$ cat src/rtl/inner_dot_vec_mac.sv
// Streaming signed dot-product MAC: LANES products per beat, VEC_BEATS beats per
// vector, then round/shift, optional ReLU and saturation into a held output register.
module inner_dot_vec_mac #(
  parameter int DATA_W    = 8,
  parameter int LANES     = 3,
  parameter int VEC_BEATS = 3,
  parameter int SUM_WIDTH = 20,
  parameter int SHIFT     = 8,
  parameter int OUT_W     = 8
) (
  input  logic                        clk,
  input  logic                        rst_n,
  input  logic                        clr,
  input  logic                        in_valid,
  output logic                        in_ready,
  input  logic [LANES*DATA_W-1:0]     data,
  input  logic [LANES*DATA_W-1:0]     weight,
  input  logic                        rnd,
  input  logic                        relu,
  output logic                        out_valid,
  input  logic                        out_ready,
  output logic signed [SUM_WIDTH-1:0] sum_raw,
  output logic signed [OUT_W-1:0]     ans,
  output logic                        sat
);

  localparam int CNT_W = (VEC_BEATS > 1) ? $clog2(VEC_BEATS) : 1;
  localparam logic [CNT_W-1:0] LAST_CNT = CNT_W'(VEC_BEATS - 1);
  localparam int QW = SUM_WIDTH + 1;
  localparam logic signed [QW-1:0] RND_BIAS = QW'(64'sd1 <<< (SHIFT - 1));
  localparam logic signed [QW-1:0] OUT_MAX  = QW'((64'sd1 <<< (OUT_W - 1)) - 64'sd1);
  localparam logic signed [QW-1:0] OUT_MIN  = QW'(-(64'sd1 <<< (OUT_W - 1)));

  if (SUM_WIDTH < 2*DATA_W + $clog2(LANES*VEC_BEATS)) begin : g_sum_width_check
    $error("inner_dot_vec_mac: SUM_WIDTH too narrow for DATA_W, LANES and VEC_BEATS");
  end
  if (SHIFT < 1 || SHIFT > SUM_WIDTH - 1) begin : g_shift_check
    $error("inner_dot_vec_mac: SHIFT must lie in 1..SUM_WIDTH-1");
  end

  function automatic logic signed [SUM_WIDTH-1:0] lane_prod(
    input logic [DATA_W-1:0] a,
    input logic [DATA_W-1:0] b
  );
    logic signed [2*DATA_W-1:0] ea;
    logic signed [2*DATA_W-1:0] eb;
    logic signed [2*DATA_W-1:0] p;
    ea = (2*DATA_W)'($signed(a));
    eb = (2*DATA_W)'($signed(b));
    p  = ea * eb;
    return SUM_WIDTH'(p);
  endfunction

  logic [CNT_W-1:0]            cnt_q, cnt_d;
  logic                        s1_valid_q, s1_valid_d;
  logic                        s1_first_q, s1_first_d;
  logic                        s1_last_q, s1_last_d;
  logic                        s1_rnd_q, s1_rnd_d;
  logic                        s1_relu_q, s1_relu_d;
  logic signed [SUM_WIDTH-1:0] s1_sum_q, s1_sum_d;
  logic signed [SUM_WIDTH-1:0] acc_q, acc_d;
  logic                        out_valid_q, out_valid_d;
  logic signed [SUM_WIDTH-1:0] sum_raw_q, sum_raw_d;
  logic signed [OUT_W-1:0]     ans_q, ans_d;
  logic                        sat_q, sat_d;

  logic signed [SUM_WIDTH-1:0] beat_sum_s;
  logic signed [SUM_WIDTH-1:0] total_s;
  logic signed [QW-1:0]        biased_s;
  logic signed [QW-1:0]        q_s;
  logic signed [QW-1:0]        q_relu_s;
  logic signed [OUT_W-1:0]     ans_s;
  logic                        sat_s;
  logic                        stall_s;
  logic                        accept_s;
  logic                        s2_fire_s;
  logic                        load_s;

  // Lane products of the presented beat, summed at full accumulator width.
  always_comb begin
    beat_sum_s = '0;
    for (int i = 0; i < LANES; i++) begin
      beat_sum_s = beat_sum_s + lane_prod(data[i*DATA_W +: DATA_W], weight[i*DATA_W +: DATA_W]);
    end
  end

  // Running total and requantisation of the vector that stage 1 is completing.
  always_comb begin
    if (s1_first_q) begin
      total_s = s1_sum_q;
    end else begin
      total_s = acc_q + s1_sum_q;
    end
    if (s1_rnd_q) begin
      biased_s = QW'(total_s) + RND_BIAS;
    end else begin
      biased_s = QW'(total_s);
    end
    q_s = biased_s >>> SHIFT;
    if (s1_relu_q && q_s[QW-1]) begin
      q_relu_s = '0;
    end else begin
      q_relu_s = q_s;
    end
    if (q_relu_s > OUT_MAX) begin
      ans_s = OUT_MAX[OUT_W-1:0];
      sat_s = 1'b1;
    end else if (q_relu_s < OUT_MIN) begin
      ans_s = OUT_MIN[OUT_W-1:0];
      sat_s = 1'b1;
    end else begin
      ans_s = q_relu_s[OUT_W-1:0];
      sat_s = 1'b0;
    end
  end

  // Handshake, stall and next-state for the beat pipe, accumulator and output register.
  always_comb begin
    stall_s   = s1_valid_q & s1_last_q & out_valid_q & ~out_ready;
    accept_s  = in_valid & ~stall_s & ~clr;
    s2_fire_s = s1_valid_q & ~stall_s & ~clr;
    load_s    = s2_fire_s & s1_last_q;

    cnt_d       = cnt_q;
    s1_valid_d  = s1_valid_q;
    s1_first_d  = s1_first_q;
    s1_last_d   = s1_last_q;
    s1_rnd_d    = s1_rnd_q;
    s1_relu_d   = s1_relu_q;
    s1_sum_d    = s1_sum_q;
    acc_d       = acc_q;
    out_valid_d = out_valid_q;
    sum_raw_d   = sum_raw_q;
    ans_d       = ans_q;
    sat_d       = sat_q;

    if (clr) begin
      cnt_d      = '0;
      s1_valid_d = 1'b0;
      acc_d      = '0;
    end else if (!stall_s) begin
      s1_valid_d = accept_s;
      if (accept_s) begin
        s1_sum_d   = beat_sum_s;
        s1_first_d = (cnt_q == '0);
        s1_last_d  = (cnt_q == LAST_CNT);
        s1_rnd_d   = rnd;
        s1_relu_d  = relu;
        if (cnt_q == LAST_CNT) begin
          cnt_d = '0;
        end else begin
          cnt_d = cnt_q + CNT_W'(1);
        end
      end else begin
        cnt_d = cnt_q;
      end
      if (s2_fire_s) begin
        if (s1_last_q) begin
          acc_d = '0;
        end else begin
          acc_d = total_s;
        end
      end else begin
        acc_d = acc_q;
      end
    end else begin
      cnt_d = cnt_q;
    end

    // A new result may replace the one being consumed on the same edge.
    if (load_s) begin
      out_valid_d = 1'b1;
      sum_raw_d   = total_s;
      ans_d       = ans_s;
      sat_d       = sat_s;
    end else if (out_ready) begin
      out_valid_d = 1'b0;
    end else begin
      out_valid_d = out_valid_q;
    end
  end

  // State registers.
  always_ff @(posedge clk or negedge rst_n) begin
    if (!rst_n) begin
      cnt_q       <= '0;
      s1_valid_q  <= 1'b0;
      s1_first_q  <= 1'b0;
      s1_last_q   <= 1'b0;
      s1_rnd_q    <= 1'b0;
      s1_relu_q   <= 1'b0;
      s1_sum_q    <= '0;
      acc_q       <= '0;
      out_valid_q <= 1'b0;
      sum_raw_q   <= '0;
      ans_q       <= '0;
      sat_q       <= 1'b0;
    end else begin
      cnt_q       <= cnt_d;
      s1_valid_q  <= s1_valid_d;
      s1_first_q  <= s1_first_d;
      s1_last_q   <= s1_last_d;
      s1_rnd_q    <= s1_rnd_d;
      s1_relu_q   <= s1_relu_d;
      s1_sum_q    <= s1_sum_d;
      acc_q       <= acc_d;
      out_valid_q <= out_valid_d;
      sum_raw_q   <= sum_raw_d;
      ans_q       <= ans_d;
      sat_q       <= sat_d;
    end
  end

  assign in_ready  = ~stall_s;
  assign out_valid = out_valid_q;
  assign sum_raw   = sum_raw_q;
  assign ans       = ans_q;
  assign sat       = sat_q;

endmodule

$ cat config.mk
export PLATFORM = ihp-sg13g2
export DESIGN_NAME = inner_dot_vec_mac
export DESIGN_NICKNAME = d
export VERILOG_FILES = /design/src/rtl/inner_dot_vec_mac.sv
export SDC_FILE = /design/constraint.sdc
export NUM_CORES = 1
export LEC_CHECK = 0
export ABC_CLOCK_PERIOD_IN_PS = 8200
export BUFFER_PORTS_ARGS = -buffer_cell sg13g2_buf_2
export CORE_ASPECT_RATIO = 1.2
export CORE_MARGIN = 24
export CORE_UTILIZATION = 40
export DETAILED_ROUTE_END_ITERATION = 8
export HOLD_SLACK_MARGIN = 0.02
export SLEW_MARGIN = 20
export SYNTH_ARGS = -nofsm -noshare
export SYNTH_HDL_FRONTEND = slang
export SYNTH_SLANG_ARGS = --single-unit
$ cat constraint.sdc
create_clock -name clk -period 8.2 [get_ports clk]
set_input_delay 0.41 -clock clk [delete_from_list [all_inputs] [get_ports clk]]
set_output_delay 0.41 -clock clk [all_outputs]
set_load 0.01 [all_outputs]
* Word level (Yosys, flattened, before mapping)
Index checks and enable logic that the tools add are counted.
** Storage, ports and cells
- Bits in latches :: 0
- Word-level logic and storage cells :: 62
- Output and inout bits :: 31
- ROM bits :: 0
- Bits of input ports :: 55
- Flip-flop bits (word level) :: 77
- Bits in writable memories :: 0
- Memories kept :: 0
** Operators by class
- Add/subtract/negate cells :: 5
- Bitwise operators :: 11
- $lt $le $gt $ge :: 2
- Shift-type cells :: 0
- Mux-type cells :: 19
- Reductions and logical operators :: 8
- Equal/unequal tests :: 2
- Divide/modulo/power cells :: 0
- Multiply operators :: 3
** Operators by type and width (number)
- $mux W20 :: 5
- $mul A8 B8 Y16 :: 3
- $mux W21 :: 2
- $add A20 B9 Y21 const B :: 1
- $gt A21 B8 Y1 const B :: 1
- $lt A21 B8 Y1 const B :: 1
- $add A20 B20 Y20 :: 1
- $add A17 B16 Y18 :: 1
- $add A16 B16 Y17 :: 1
- $mux W8 :: 2
- $and A1 B1 Y1 :: 8
- $mux W2 :: 4
- $mux W1 :: 6
- $reduce_bool A2 Y1 :: 3
- $reduce_and A2 Y1 :: 2
- $not A1 Y1 :: 3
- $reduce_and A3 Y1 :: 1
- $add A2 B1 Y2 const B :: 1
- $eq A2 B2 Y1 const B :: 1
- $logic_not A2 Y1 :: 1
- $ne A2 B2 Y1 const B :: 1
- $logic_and A1 B1 Y1 :: 1

* Logic depth before layout (Yosys ltp)
Gate-level depths: netlist of run 1.
- Word-level depth :: 9
- Gate-level depth with buffers :: 34
- Depth with buffers taken out :: 24

* Worst setup path after synthesis of run 1
Ideal clock, no wire load.
- Kind :: input -> register
- Start point :: input data[9]
- End point :: register s1_sum_q[18]
- Arrival :: 3735 ps
- Setup slack :: 4337 ps
- Stages on the path :: 32
- Library setup time :: 127 ps
- Cells stage by stage :: buf_4 > nand4_1 > xnor2_1 > xnor2_1 > nor2b_1 > or3_1 > buf_1 > and3_1 > buf_2 > or3_1 > buf_1 > nand4_1 > nand4_1 > xor2_1 > xnor2_1 > a221oi_1 > buf_2 > nor3_1 > nor4_1 > or2_1 > buf_4 > a221oi_1 > buf_4 > or2_1 > buf_4 > nor3_2 > o21ai_1 > a21oi_1 > a21oi_1 > o21ai_1 > xnor2_1 > o21ai_1
** On the way
- Cells in the longest elaborated chain, start to end :: 3
** Ends and longest elaborated chain
- start, declared :: RTL line 16 : input logic [LANES*DATA_W-1:0] data,
- $mul A8 B8 Y16 :: RTL line 50 : p = ea * eb;
- $add A16 B16 Y17 :: RTL line 83 : beat_sum_s = beat_sum_s + lane_prod(data[i*DATA_W +: DATA_W], weight[i*DATA_W +: DATA_W]);
- $add A17 B16 Y18 :: RTL line 83
- end signal, assigned :: RTL line 205 : s1_sum_q <= s1_sum_d;
- end, declared :: RTL line 60 : logic signed [SUM_WIDTH-1:0] s1_sum_q, s1_sum_d;
Every way passes these cells.
A chain may end at the register's enable or synchronous reset.

* Final worst setup path of run 1
- Start point :: input weight[18]
- End point :: register s1_sum_q[15]
** On the way
- Cells in the longest elaborated chain, start to end :: 2
** Ends and longest elaborated chain
- start, declared :: RTL line 17 : input logic [LANES*DATA_W-1:0] weight,
- $mul A8 B8 Y16 :: RTL line 50
- $add A17 B16 Y18 :: RTL line 83
Every way passes these cells.

==> results of run 1 <==
[layer usage]
layer | GRT usage | wire (um) | vias up
Metal3 | 0.1111 | 24360 | 542
Metal1 | - | - | 8434
Metal2 | 0.1984 | 31680 | 7259
Metal5 | 0 | 0 | -
Metal4 | 0.001796 | 3233 | 0
[metrics by stage]
stage               cell area, sq um  setup WS (ps)  hold slack (ps)  std cells  utilization
global route                   28680           3123            290.1       2546       0.4094
finish                         28680           3590            278.7       2546       0.4094
floorplan                      28610           4337            262.5       2544            -
global placement               27870           3561            272.7       2523       0.3979
CTS                            28680           3654            282.5       2546       0.4094
detailed placement             27870           3428            275.9       2523       0.3979
[worst max-delay path by stage]
stage,end,startpoint,depth (start not counted)
global route,s1_sum_q[18]$_DFFE_PN0P_,weight[18],28
global placement,s1_sum_q[18]$_DFFE_PN0P_,data[0],27
CTS,s1_sum_q[18]$_DFFE_PN0P_,weight[18],28
finish,s1_sum_q[15]$_DFFE_PN0P_,weight[18],28
floorplan,s1_sum_q[18]$_DFFE_PN0P_,data[9],32
detailed placement,s1_sum_q[18]$_DFFE_PN0P_,data[0],26
[state kept, by name, summed over array words and instances (netlist names)]
name	flops
s1_rnd_q	1
s1_valid_q	1
s1_sum_q	17
ans	8
s1_first_q	1
acc_q	20
s1_relu_q	1
s1_last_q	1
sum_raw	20
sat	1
cnt_q	2
out_valid	1
[report_power, final]
group | switching, mW | internal [mW]
registers | 0.0517 | 0.659
clock network | 0.120 | 0.301
logic | 2.26 | 1.75
total | 2.44 | 2.71
[area by class of cell]
class | instances | area share
Clock buffer | 17 | 0.02689
Clock inverter | 6 | 0.001139
Inverter | 74 | 0.01411
Multi-Input combinational cell | 2143 | 0.7674
Sequential cell | 74 | 0.1264
Timing Repair Buffer | 232 | 0.06409
[synthesized netlist by cell type (55+ instances only)]
library cell       n  share of area
sg13g2_a21oi_1   151          0.048
sg13g2_a22oi_1    55          0.021
sg13g2_and2_1     61          0.019
sg13g2_buf_1     138          0.035
sg13g2_dfrbpq_1   74           0.13
sg13g2_inv_1      73          0.014
sg13g2_nand2_1   410           0.10
sg13g2_nand2b_1   69          0.022
sg13g2_nor2_1    199          0.050
sg13g2_nor3_1     57          0.018
sg13g2_o21ai_1   287          0.091
sg13g2_xnor2_1   366           0.19
sg13g2_xor2_1    127          0.064
[cells by family (layout without fill, tap and decap cells)]
| kind of cell | after synthesis | after routing | synth area share |
|---|---|---|---|
| multiplexers | 15 | 15 | 0.009514 |
| AND/OR/NAND/NOR | 1052 | 1052 | 0.3072 |
| flip-flops | 74 | 74 | 0.1267 |
| XOR/XNOR | 493 | 493 | 0.2501 |
| AO/OA/AOI/OAI | 583 | 583 | 0.2023 |
| buffers and inverters | 327 | 329 | 0.1041 |
[critical path, stage by stage]
cell	delay [ps]
sg13g2_buf_2	60
sg13g2_buf_1	160
sg13g2_buf_1	190
sg13g2_buf_1	200
sg13g2_nand2_2	100
sg13g2_xnor2_1	210
sg13g2_xnor2_1	190
sg13g2_xnor2_1	160
sg13g2_xnor2_1	140
sg13g2_o21ai_1	250
sg13g2_nand3_1	190
sg13g2_a21oi_1	160
sg13g2_or3_1	140
sg13g2_nand3_1	200
sg13g2_nand2_1	120
sg13g2_xnor2_1	200
sg13g2_xnor2_1	180
sg13g2_xor2_1	130
sg13g2_or3_1	170
sg13g2_a221oi_1	280
sg13g2_o21ai_1	130
sg13g2_a21o_1	130
sg13g2_a22oi_1	160
sg13g2_nand2_1	90
sg13g2_a21oi_1	90
sg13g2_o21ai_1	80
sg13g2_xnor2_1	100
sg13g2_o21ai_1	80
==> metrics.md, run 1 <==
| Metric | Value |
|---|---|
| Area of the mapped netlist | 28610 sq um |
| Worst hold start | sum_raw[10]$_DFFE_PN0P_ |
| Crit-path max FO | 8 |
| Total CTS buffers | 17 |
| Core area | 70050 sq um |
| Antenna diode instance count | 0 |
| Global route overflow | 0 |
| Most common cell after layout, fill and taps aside | sg13g2_nand2_1 |
| Number of maximum-capacitance violations | 0 |
| Fin crit share | 0.5622 |
| Share of synthesized area occupied by flip-flops and latches | 0.1267 |
| Root Driver | sg13g2_buf_16 |
| Placed wire-length estimate after detailed placement | 50830 um |
| Final min period | 4610 ps |
| Clock tree from TritonCTS | built |
| Kind of end point of the critical path | flop |
| Max IR drop VDD | 29.29 mV |
| Total vias in the final route | 16.24k |
| Worst-skew pair later-pin latency | 210 ps |
| Highest achievable clock rate | 216.9 MHz |
| Number of instances resized during post-cts repair | 0 |
| Largest net degree at the start of global routing | 17 |
| Number of sinks on the clock net | 74 |
| Number of antenna violations at the first check in global routing | 0 |
| Maximum count of clock buffers along a single path | 2 |
| Actual transition at the worst max-transition pin | 516.1 ps |
| Hold Crit Depth | 2 |
| Syn_area_per_cell | 11.25 sq um |
| Power density normalized to cell area | 179.5 nW/um^2 |
| Area occupied by registers | 3625 sq um |
| Slack of the worst reg-to-reg path | 4430 ps |
| Max-slew violation total from the final report | 0 |
| Setup crit start kind | primary input |
| Pins over their fanout limit | 1 |
| Fill cell instance count of the final layout | 4640 |
| Die footprint | 99610 sq um |
| Count of hold-fix buffers inserted at cts | 0 |
| Setup violations, final | 0 |
| Wire length of the first global-routing pass | 93170 um |
| Number of port buffers | 85 |
| N_taps | 0 |
| Flops & latches, synth | 74 |
| Initial Util | 0.4084 |
| Synthesis-to-finish area growth | 0.2347% |
| Worst min-delay path category | reg -> reg |
| RSZ-0062 raised after global routing | no |
| Floorplan die width | 292.1 um |
| Total power draw | 5.148 mW |
| Reg-to-reg endpoint | ans[3]$_DFFE_PN0P_ |
| Most used cells in the layout excluding fill and tap cells | sg13g2_nand2_1 (410), sg13g2_xnor2_1 (366), sg13g2_o21ai_1 (287) |
| P_leak | 2686 nW |
| Cells after synthesis | 2544 |
| Vias in the first global route | 14.96k |
| WL final | 59270 um |
| Average routed wire per standard cell | 23.28 um |
| Yosys synthesis warning count | 1 |
| Sum Neg Setup Slack | 0 ps |
| Status | complete, but fails checks |
| Row count | 76 |
| Number of antenna-violating nets in the routed design | 0 |
| Die Height | 341.0 um |
| Area of the multi-input gates | 22010 sq um |
| Count of final hold-check violations | 0 |
| First drt pass iteration count | 7 |
| Layout cell share with drive strength beyond 1 | 0.04753 |
| Number of vias per cell | 6.377 |
| Count of buffers added by post-CTS timing repair for setup | 0 |
| Primary FF master, synth | sg13g2_dfrbpq_1 |
| Arrival time worst endpoint | 4700 ps |
| Syn Nets | 2599 |
| CTS H-tree depth | 4 |
| Number of nets in the layout | 2597 |
| Length in cells of the worst reg-to-reg path | 25 |
| End point of the worst hold path | sum_raw[10]$_DFFE_PN0P_ |
| Violations in the final reports | max-fanout violations |
| Clock-pin slew of the registers on the worst-case setup and hold paths | 20 ps |
| Number of ports placed on the die boundary | 86 |
| Max transition margin | 0.7942 |
| Critical path class | in -> reg |
| Overall routing resource usage | 0.07563 |
| DRC errors left | 0 |
| Unique masters post-synth | 38 |
| Clock skew | 6.270 ps |
| Required time at the worst-slack endpoint | 8290 ps |
| Startpoint of the worst register-to-register path | s1_sum_q[0]$_DFFE_PN0P_ |
| DRT iter0 DRCs | 1040 |
| Final weighted congestion of routability-driven global placement | 0.5194 |
Note: power is estimated with default switching activity, not from simulation.
==> run 2, diff against run 1 <==
--- a/config.mk
+++ b/config.mk
@@ -5,7 +5,7 @@
 export SDC_FILE = /design/constraint.sdc
 export NUM_CORES = 1
 export LEC_CHECK = 0
-export ABC_CLOCK_PERIOD_IN_PS = 8200
+export ABC_CLOCK_PERIOD_IN_PS = 4460
 export BUFFER_PORTS_ARGS = -buffer_cell sg13g2_buf_2
 export CORE_ASPECT_RATIO = 1.2
 export CORE_MARGIN = 24
==> constraint.sdc (replaced) <==
create_clock -name clk -period 4.46 [get_ports clk]
set_input_delay 0.223 -clock clk [delete_from_list [all_inputs] [get_ports clk]]
set_output_delay 0.223 -clock clk [all_outputs]
set_load 0.01 [all_outputs]
==> metrics.md, run 2 (synthesis gave the netlist of run 1 again) <==
| Metric | Value |
|---|---|
| Count of hold-fix buffers inserted at cts | 0 |
| Worst-skew pair later-pin latency | 210 ps |
| Wire length of the first global-routing pass | 93200 um |
| Sum Neg Setup Slack | 0 ps |
| Kind of end point of the critical path | flop |
| Max IR drop VDD | 28.62 mV |
| Core area | 70050 sq um |
| Global route overflow | 0 |
| Total vias in the final route | 16.24k |
| Number of ports placed on the die boundary | 86 |
| Routed wire length on Metal4 | 2931 um |
| Count of buffers added by post-CTS timing repair for setup | 0 |
| Hold Crit Depth | 2 |
| Total power draw | 9.530 mW |
| P_leak | 2678 nW |
| Overall routing resource usage | 0.07539 |
| Number of vias per cell | 6.303 |
| N_taps | 0 |
| Highest achievable clock rate | 246.0 MHz |
| Total placed cells including tap cells | 2547 |
| Floorplan die width | 292.1 um |
| Most common cell after layout, fill and taps aside | sg13g2_nand2_1 |
| DRC errors left | 0 |
| Row count | 76 |
| Placed Instance Area | 28080 sq um |
| Required time at the worst-slack endpoint | 4550 ps |
| Dpl ws | 136.2 ps |
| Die Height | 341.0 um |
| Slack of the worst reg-to-reg path | 490 ps |
| Initial Util | 0.4084 |
| Number of instances resized during post-cts repair | 0 |
| Synthesis-to-finish area growth | 1.110% |
| Length in cells of the worst reg-to-reg path | 24 |
| Max transition margin | 0.8135 |
| Number of antenna violations at the first check in global routing | 0 |
| Average routed wire per standard cell | 22.94 um |
| First drt pass iteration count | 5 |
| Critical path class | in -> reg |
| Vias in the first global route | 15.05k |
| Number of cells in the finished layout apart from fillers | 2576 |
| Source of the critical timing path | data[10] |
| Fill cell instance count of the final layout | 4589 |
| Fin crit share | 0.9116 |
| Total CTS buffers | 17 |
| Largest net degree at the start of global routing | 17 |
| Startpoint of the worst register-to-register path | acc_q[0]$_DFFE_PN0P_ |
| Die footprint | 99610 sq um |
| Clock tree from TritonCTS | built |
| Worst hold start | clr |
| Number of maximum-capacitance violations | 0 |
| Power density normalized to cell area | 329.5 nW/um^2 |
| Crit-path max FO | 8 |
| WL final | 59090 um |
| Metal2 Routed Length | 32180 um |
| Antenna diode instance count | 0 |
| Setup crit start kind | primary input |
| DRT iter0 DRCs | 982 |
| Number of nets in the layout | 2627 |
| Minimum setup slack in the final design | 394.3 ps |
| Pins over their fanout limit | 1 |
| Most used cells in the layout excluding fill and tap cells | sg13g2_nand2_1 (410), sg13g2_xnor2_1 (366), sg13g2_o21ai_1 (287) |
| Setup violations, final | 0 |
| Clock skew | 4.098 ps |
| Post-route cell area | 28930 sq um |
| Max-slew violation total from the final report | 0 |
| Clock-pin slew of the registers on the worst-case setup and hold paths | 20 ps |
| Number of sinks on the clock net | 74 |
| Count of final hold-check violations | 0 |
| Status | complete, but fails checks |
| Actual transition at the worst max-transition pin | 467.6 ps |
| Root Driver | sg13g2_buf_16 |
| CTS H-tree depth | 4 |
| Final min period | 4066 ps |
| Metal3 wirelength from detailed routing | 23970 um |
| Layout cell share with drive strength beyond 1 | 0.05280 |
| Maximum count of clock buffers along a single path | 2 |
| RSZ-0062 raised after global routing | yes |
| Number of antenna-violating nets in the routed design | 0 |
| Violations in the final reports | max-fanout violations |
| Placed wire-length estimate after detailed placement | 50870 um |
| Arrival time worst endpoint | 4150 ps |
| Final weighted congestion of routability-driven global placement | 0.5095 |
| Worst min-delay path category | in -> reg |
| Number of port buffers | 85 |
-- run 2: area by class of cell --
| cell class | instances | area [sq um] | share of cell area |
|---|---|---|---|
| Timing Repair Buffer | 262 | 2088 | 0.07219 |
| Inverter | 74 | 404.6 | 0.01399 |
| Clock buffer | 17 | 771.1 | 0.02666 |
| Multi-Input combinational cell | 2143 | 22010 | 0.7607 |
| Sequential cell | 74 | 3625 | 0.1253 |
| Clock inverter | 6 | 32.66 | 0.001129 |
-- run 2: power breakdown --
part	switching [mW]	total, mW	internal [mW]
sequential	0.0930	1.31	1.21
combinational	4.20	7.46	3.26
clock	0.214	0.769	0.553
-- run 2: worst paths after layout --
check | to
setup / recovery | s1_sum_q[15]$_DFFE_PN0P_
hold / removal | cnt_q[1]$_DFFE_PN0P_
setup reg to reg | ans[4]$_DFFE_PN0P_
hold reg to reg | sum_raw[1]$_DFFE_PN0P_
max in group asynchronous | sum_raw[14]$_DFFE_PN0P_
min in group asynchronous | sum_raw[4]$_DFFE_PN0P_
-- run 2: critical path, cell delays in order --
cell             delay, ps
sg13g2_buf_2            70
sg13g2_buf_1           140
sg13g2_buf_1           200
sg13g2_buf_1           150
sg13g2_nand2_1          80
sg13g2_nor2_1           70
sg13g2_a221oi_1         90
sg13g2_a22oi_1         250
sg13g2_xnor2_1         150
sg13g2_xnor2_1         120
sg13g2_xnor2_1         150
sg13g2_nand3_1         150
sg13g2_a22oi_1         250
sg13g2_or2_1           180
sg13g2_xnor2_1         120
sg13g2_xnor2_1         180
sg13g2_xnor2_1         170
sg13g2_xor2_1          130
sg13g2_or3_1           170
sg13g2_a221oi_1        240
sg13g2_o21ai_1         140
sg13g2_a21o_1          140
sg13g2_a22oi_1         160
sg13g2_nand2_1          90
sg13g2_a21oi_1          90
sg13g2_o21ai_1          80
sg13g2_xnor2_1         100
sg13g2_o21ai_1          80
-- run 2: stage by stage --
| stage | utilization | hold slack, ps |
|---|---|---|
| after detailed placement | 0.4008 | 275.2 |
| after floorplan | - | 262.5 |
| after global routing | 0.4129 | 171.1 |
| after global placement | 0.4008 | 272.7 |
| after CTS | 0.4123 | 165.6 |
| final | 0.4129 | 177.2 |
-- run 2: per-layer routing --
metal,track usage,part of all wire
Metal3,0.1106,0.41
Metal5,0,0.00029
Metal4,0.001753,0.050
Metal2,0.1981,0.54
==> run 3, diff against run 2 <==
--- a/config.mk
+++ b/config.mk
@@ -6,13 +6,14 @@
 export NUM_CORES = 1
 export LEC_CHECK = 0
 export ABC_CLOCK_PERIOD_IN_PS = 4460
-export BUFFER_PORTS_ARGS = -buffer_cell sg13g2_buf_2
 export CORE_ASPECT_RATIO = 1.2
 export CORE_MARGIN = 24
 export CORE_UTILIZATION = 40
 export DETAILED_ROUTE_END_ITERATION = 8
+export DONT_BUFFER_PORTS = 1
 export HOLD_SLACK_MARGIN = 0.02
-export SLEW_MARGIN = 20
+export PLACE_DENSITY_LB_ADDON = 0.3
+export SLEW_MARGIN = 30
 export SYNTH_ARGS = -nofsm -noshare
 export SYNTH_HDL_FRONTEND = slang
 export SYNTH_SLANG_ARGS = --single-unit
==> metrics.md, run 3 (synthesis gave the netlist of run 1 again) <==
| Metric | Value |
|---|---|
| Pins over their fanout limit | 1 |
| Final hold slack | 66.02 ps |
| Clock tree from TritonCTS | built |
| Number of ports placed on the die boundary | 86 |
| Number of maximum-capacitance violations | 0 |
| Most used cells in the layout excluding fill and tap cells | sg13g2_nand2_1 (410), sg13g2_xnor2_1 (366), sg13g2_o21ai_1 (287) |
| Fill cell instance count of the final layout | 4626 |
| Wire length of the first global-routing pass | 92220 um |
| Most common cell after layout, fill and taps aside | sg13g2_nand2_1 |
| Final min period | 3911 ps |
| Fin crit share | 0.8768 |
| Die footprint | 99610 sq um |
| Vias in the first global route | 14.40k |
| Max transition margin | 0.8211 |
| Clock-pin slew of the registers on the worst-case setup and hold paths | 20 ps |
| Kind of end point of the critical path | flop |
| Number of sinks on the clock net | 74 |
| Total CTS buffers | 17 |
| Required time at the worst-slack endpoint | 4540 ps |
| Crit-path max FO | 20 |
| Number of antenna violations at the first check in global routing | 0 |
| Clock skew | 12.11 ps |
| Root Driver | sg13g2_buf_16 |
| Number of nets in the layout | 2413 |
| Setup violations, final | 0 |
| Final weighted congestion of routability-driven global placement | 0.5047 |
| Core area | 70050 sq um |
| N_taps | 0 |
| Most numerous cell on the critical path | sg13g2_o21ai_1 |
| Layout cell share with drive strength beyond 1 | 0.01566 |
| Number of antenna-violating nets in the routed design | 0 |
| Setup crit start kind | primary input |
| Actual transition at the worst max-transition pin | 448.6 ps |
| WL final | 58890 um |
| Arrival time worst endpoint | 3990 ps |
| Critical path class | in -> reg |
| Largest net degree at the start of global routing | 75 |
| Number of port buffers | 0 |
| Max stage delay cell, worst path | sg13g2_o21ai_1 |
| Number of vias per cell | 6.605 |
| Highest achievable clock rate | 255.7 MHz |
| Area of the multi-input gates | 22010 sq um |
| Delay of the slowest cell on the worst path | 320 ps |
| Metal3 wirelength from detailed routing | 24760 um |
| Worst min-delay path category | in -> reg |
| Count of final hold-check violations | 0 |
| Dpl ws | 322.1 ps |
| CTS H-tree depth | 4 |
| Number of instances resized during post-cts repair | 0 |
| Overall routing resource usage | 0.07531 |
| Floorplan die width | 292.1 um |
| Die Height | 341.0 um |
| Minimum setup slack in the final design | 549.3 ps |
| Status | complete, but fails checks |
| DRC errors left | 0 |
| Worst-skew pair later-pin latency | 220 ps |
| Average routed wire per standard cell | 24.93 um |
| Violations in the final reports | max-fanout violations |
| Routed wire length on Metal4 | 2911 um |
| Placed wire-length estimate after detailed placement | 48250 um |
| DRT iter0 DRCs | 995 |
| Synthesis-to-finish area growth | -4.966% |
| Row count | 76 |
| First drt pass iteration count | 5 |
| Max-slew violation total from the final report | 0 |
| Initial Util | 0.4084 |
| Total vias in the final route | 15.60k |
| Global route overflow | 0 |
| Area occupied by registers | 3625 sq um |
| Metal2 Routed Length | 31220 um |
| Maximum count of clock buffers along a single path | 2 |
| Antenna diode instance count | 0 |
## run 3: cell type report
cell class                      count  area share
Multi-Input combinational cell   2143      0.8093
Sequential cell                    74      0.1333
Clock buffer                       17     0.02836
Inverter                           74     0.01488
Timing Repair Buffer               48     0.01288
Clock inverter                      6    0.001201
## run 3: worst max-delay path, delay by kind of cell
family / cells / cell delay [ps]
simple gates: 9 / 1190
compound gates: 12 / 1950
xor+xnor: 3 / 480
buf+inv: 1 / 130
## run 3: timing repair
item | CTS | global route
hold buffers | 0 | 0
endpoints found under the setup margin | 0 | 1
setup buffers | 0 | 2
## run 3: per-layer routing
metal   up-vias  share of wire  GRT usage
Metal5        -              0          0
Metal4        0          0.049   0.002395
Metal3      434           0.42     0.1127
Metal2     7109           0.53     0.1944
Metal1     8059              -          -
## run 3: per-stage QoR
step	TNS (ps)	cell area [sq um]	util	instances
after floorplan	0	28610	-	2544
after global placement	0	26370	0.3764	2337
after detailed placement	0	26370	0.3764	2337
after CTS	0	27170	0.3879	2360
after global routing	-0.5587	27190	0.3881	2362
final	0	27190	0.3881	2362
## run 3: worst paths after layout
path	startpoint	endpoint	slack [ps]	cells past startpoint
setup reg to reg	s1_sum_q[0]$_DFFE_PN0P_	ans[4]$_DFFE_PN0P_	670	24
hold / removal	clr	cnt_q[1]$_DFFE_PN0P_	70	1
min in group asynchronous	rst_n	sum_raw[4]$_DFFE_PN0P_	110	0
hold reg to reg	acc_q[3]$_DFFE_PN0P_	acc_q[3]$_DFFE_PN0P_	280	2
setup / recovery	weight[10]	s1_sum_q[15]$_DFFE_PN0P_	550	25
max in group asynchronous	rst_n	acc_q[17]$_DFFE_PN0P_	4270	0
Power of run 3 is not shown: default switching activity piles up to over one toggle a cycle in this logic, so the estimate is an artifact.
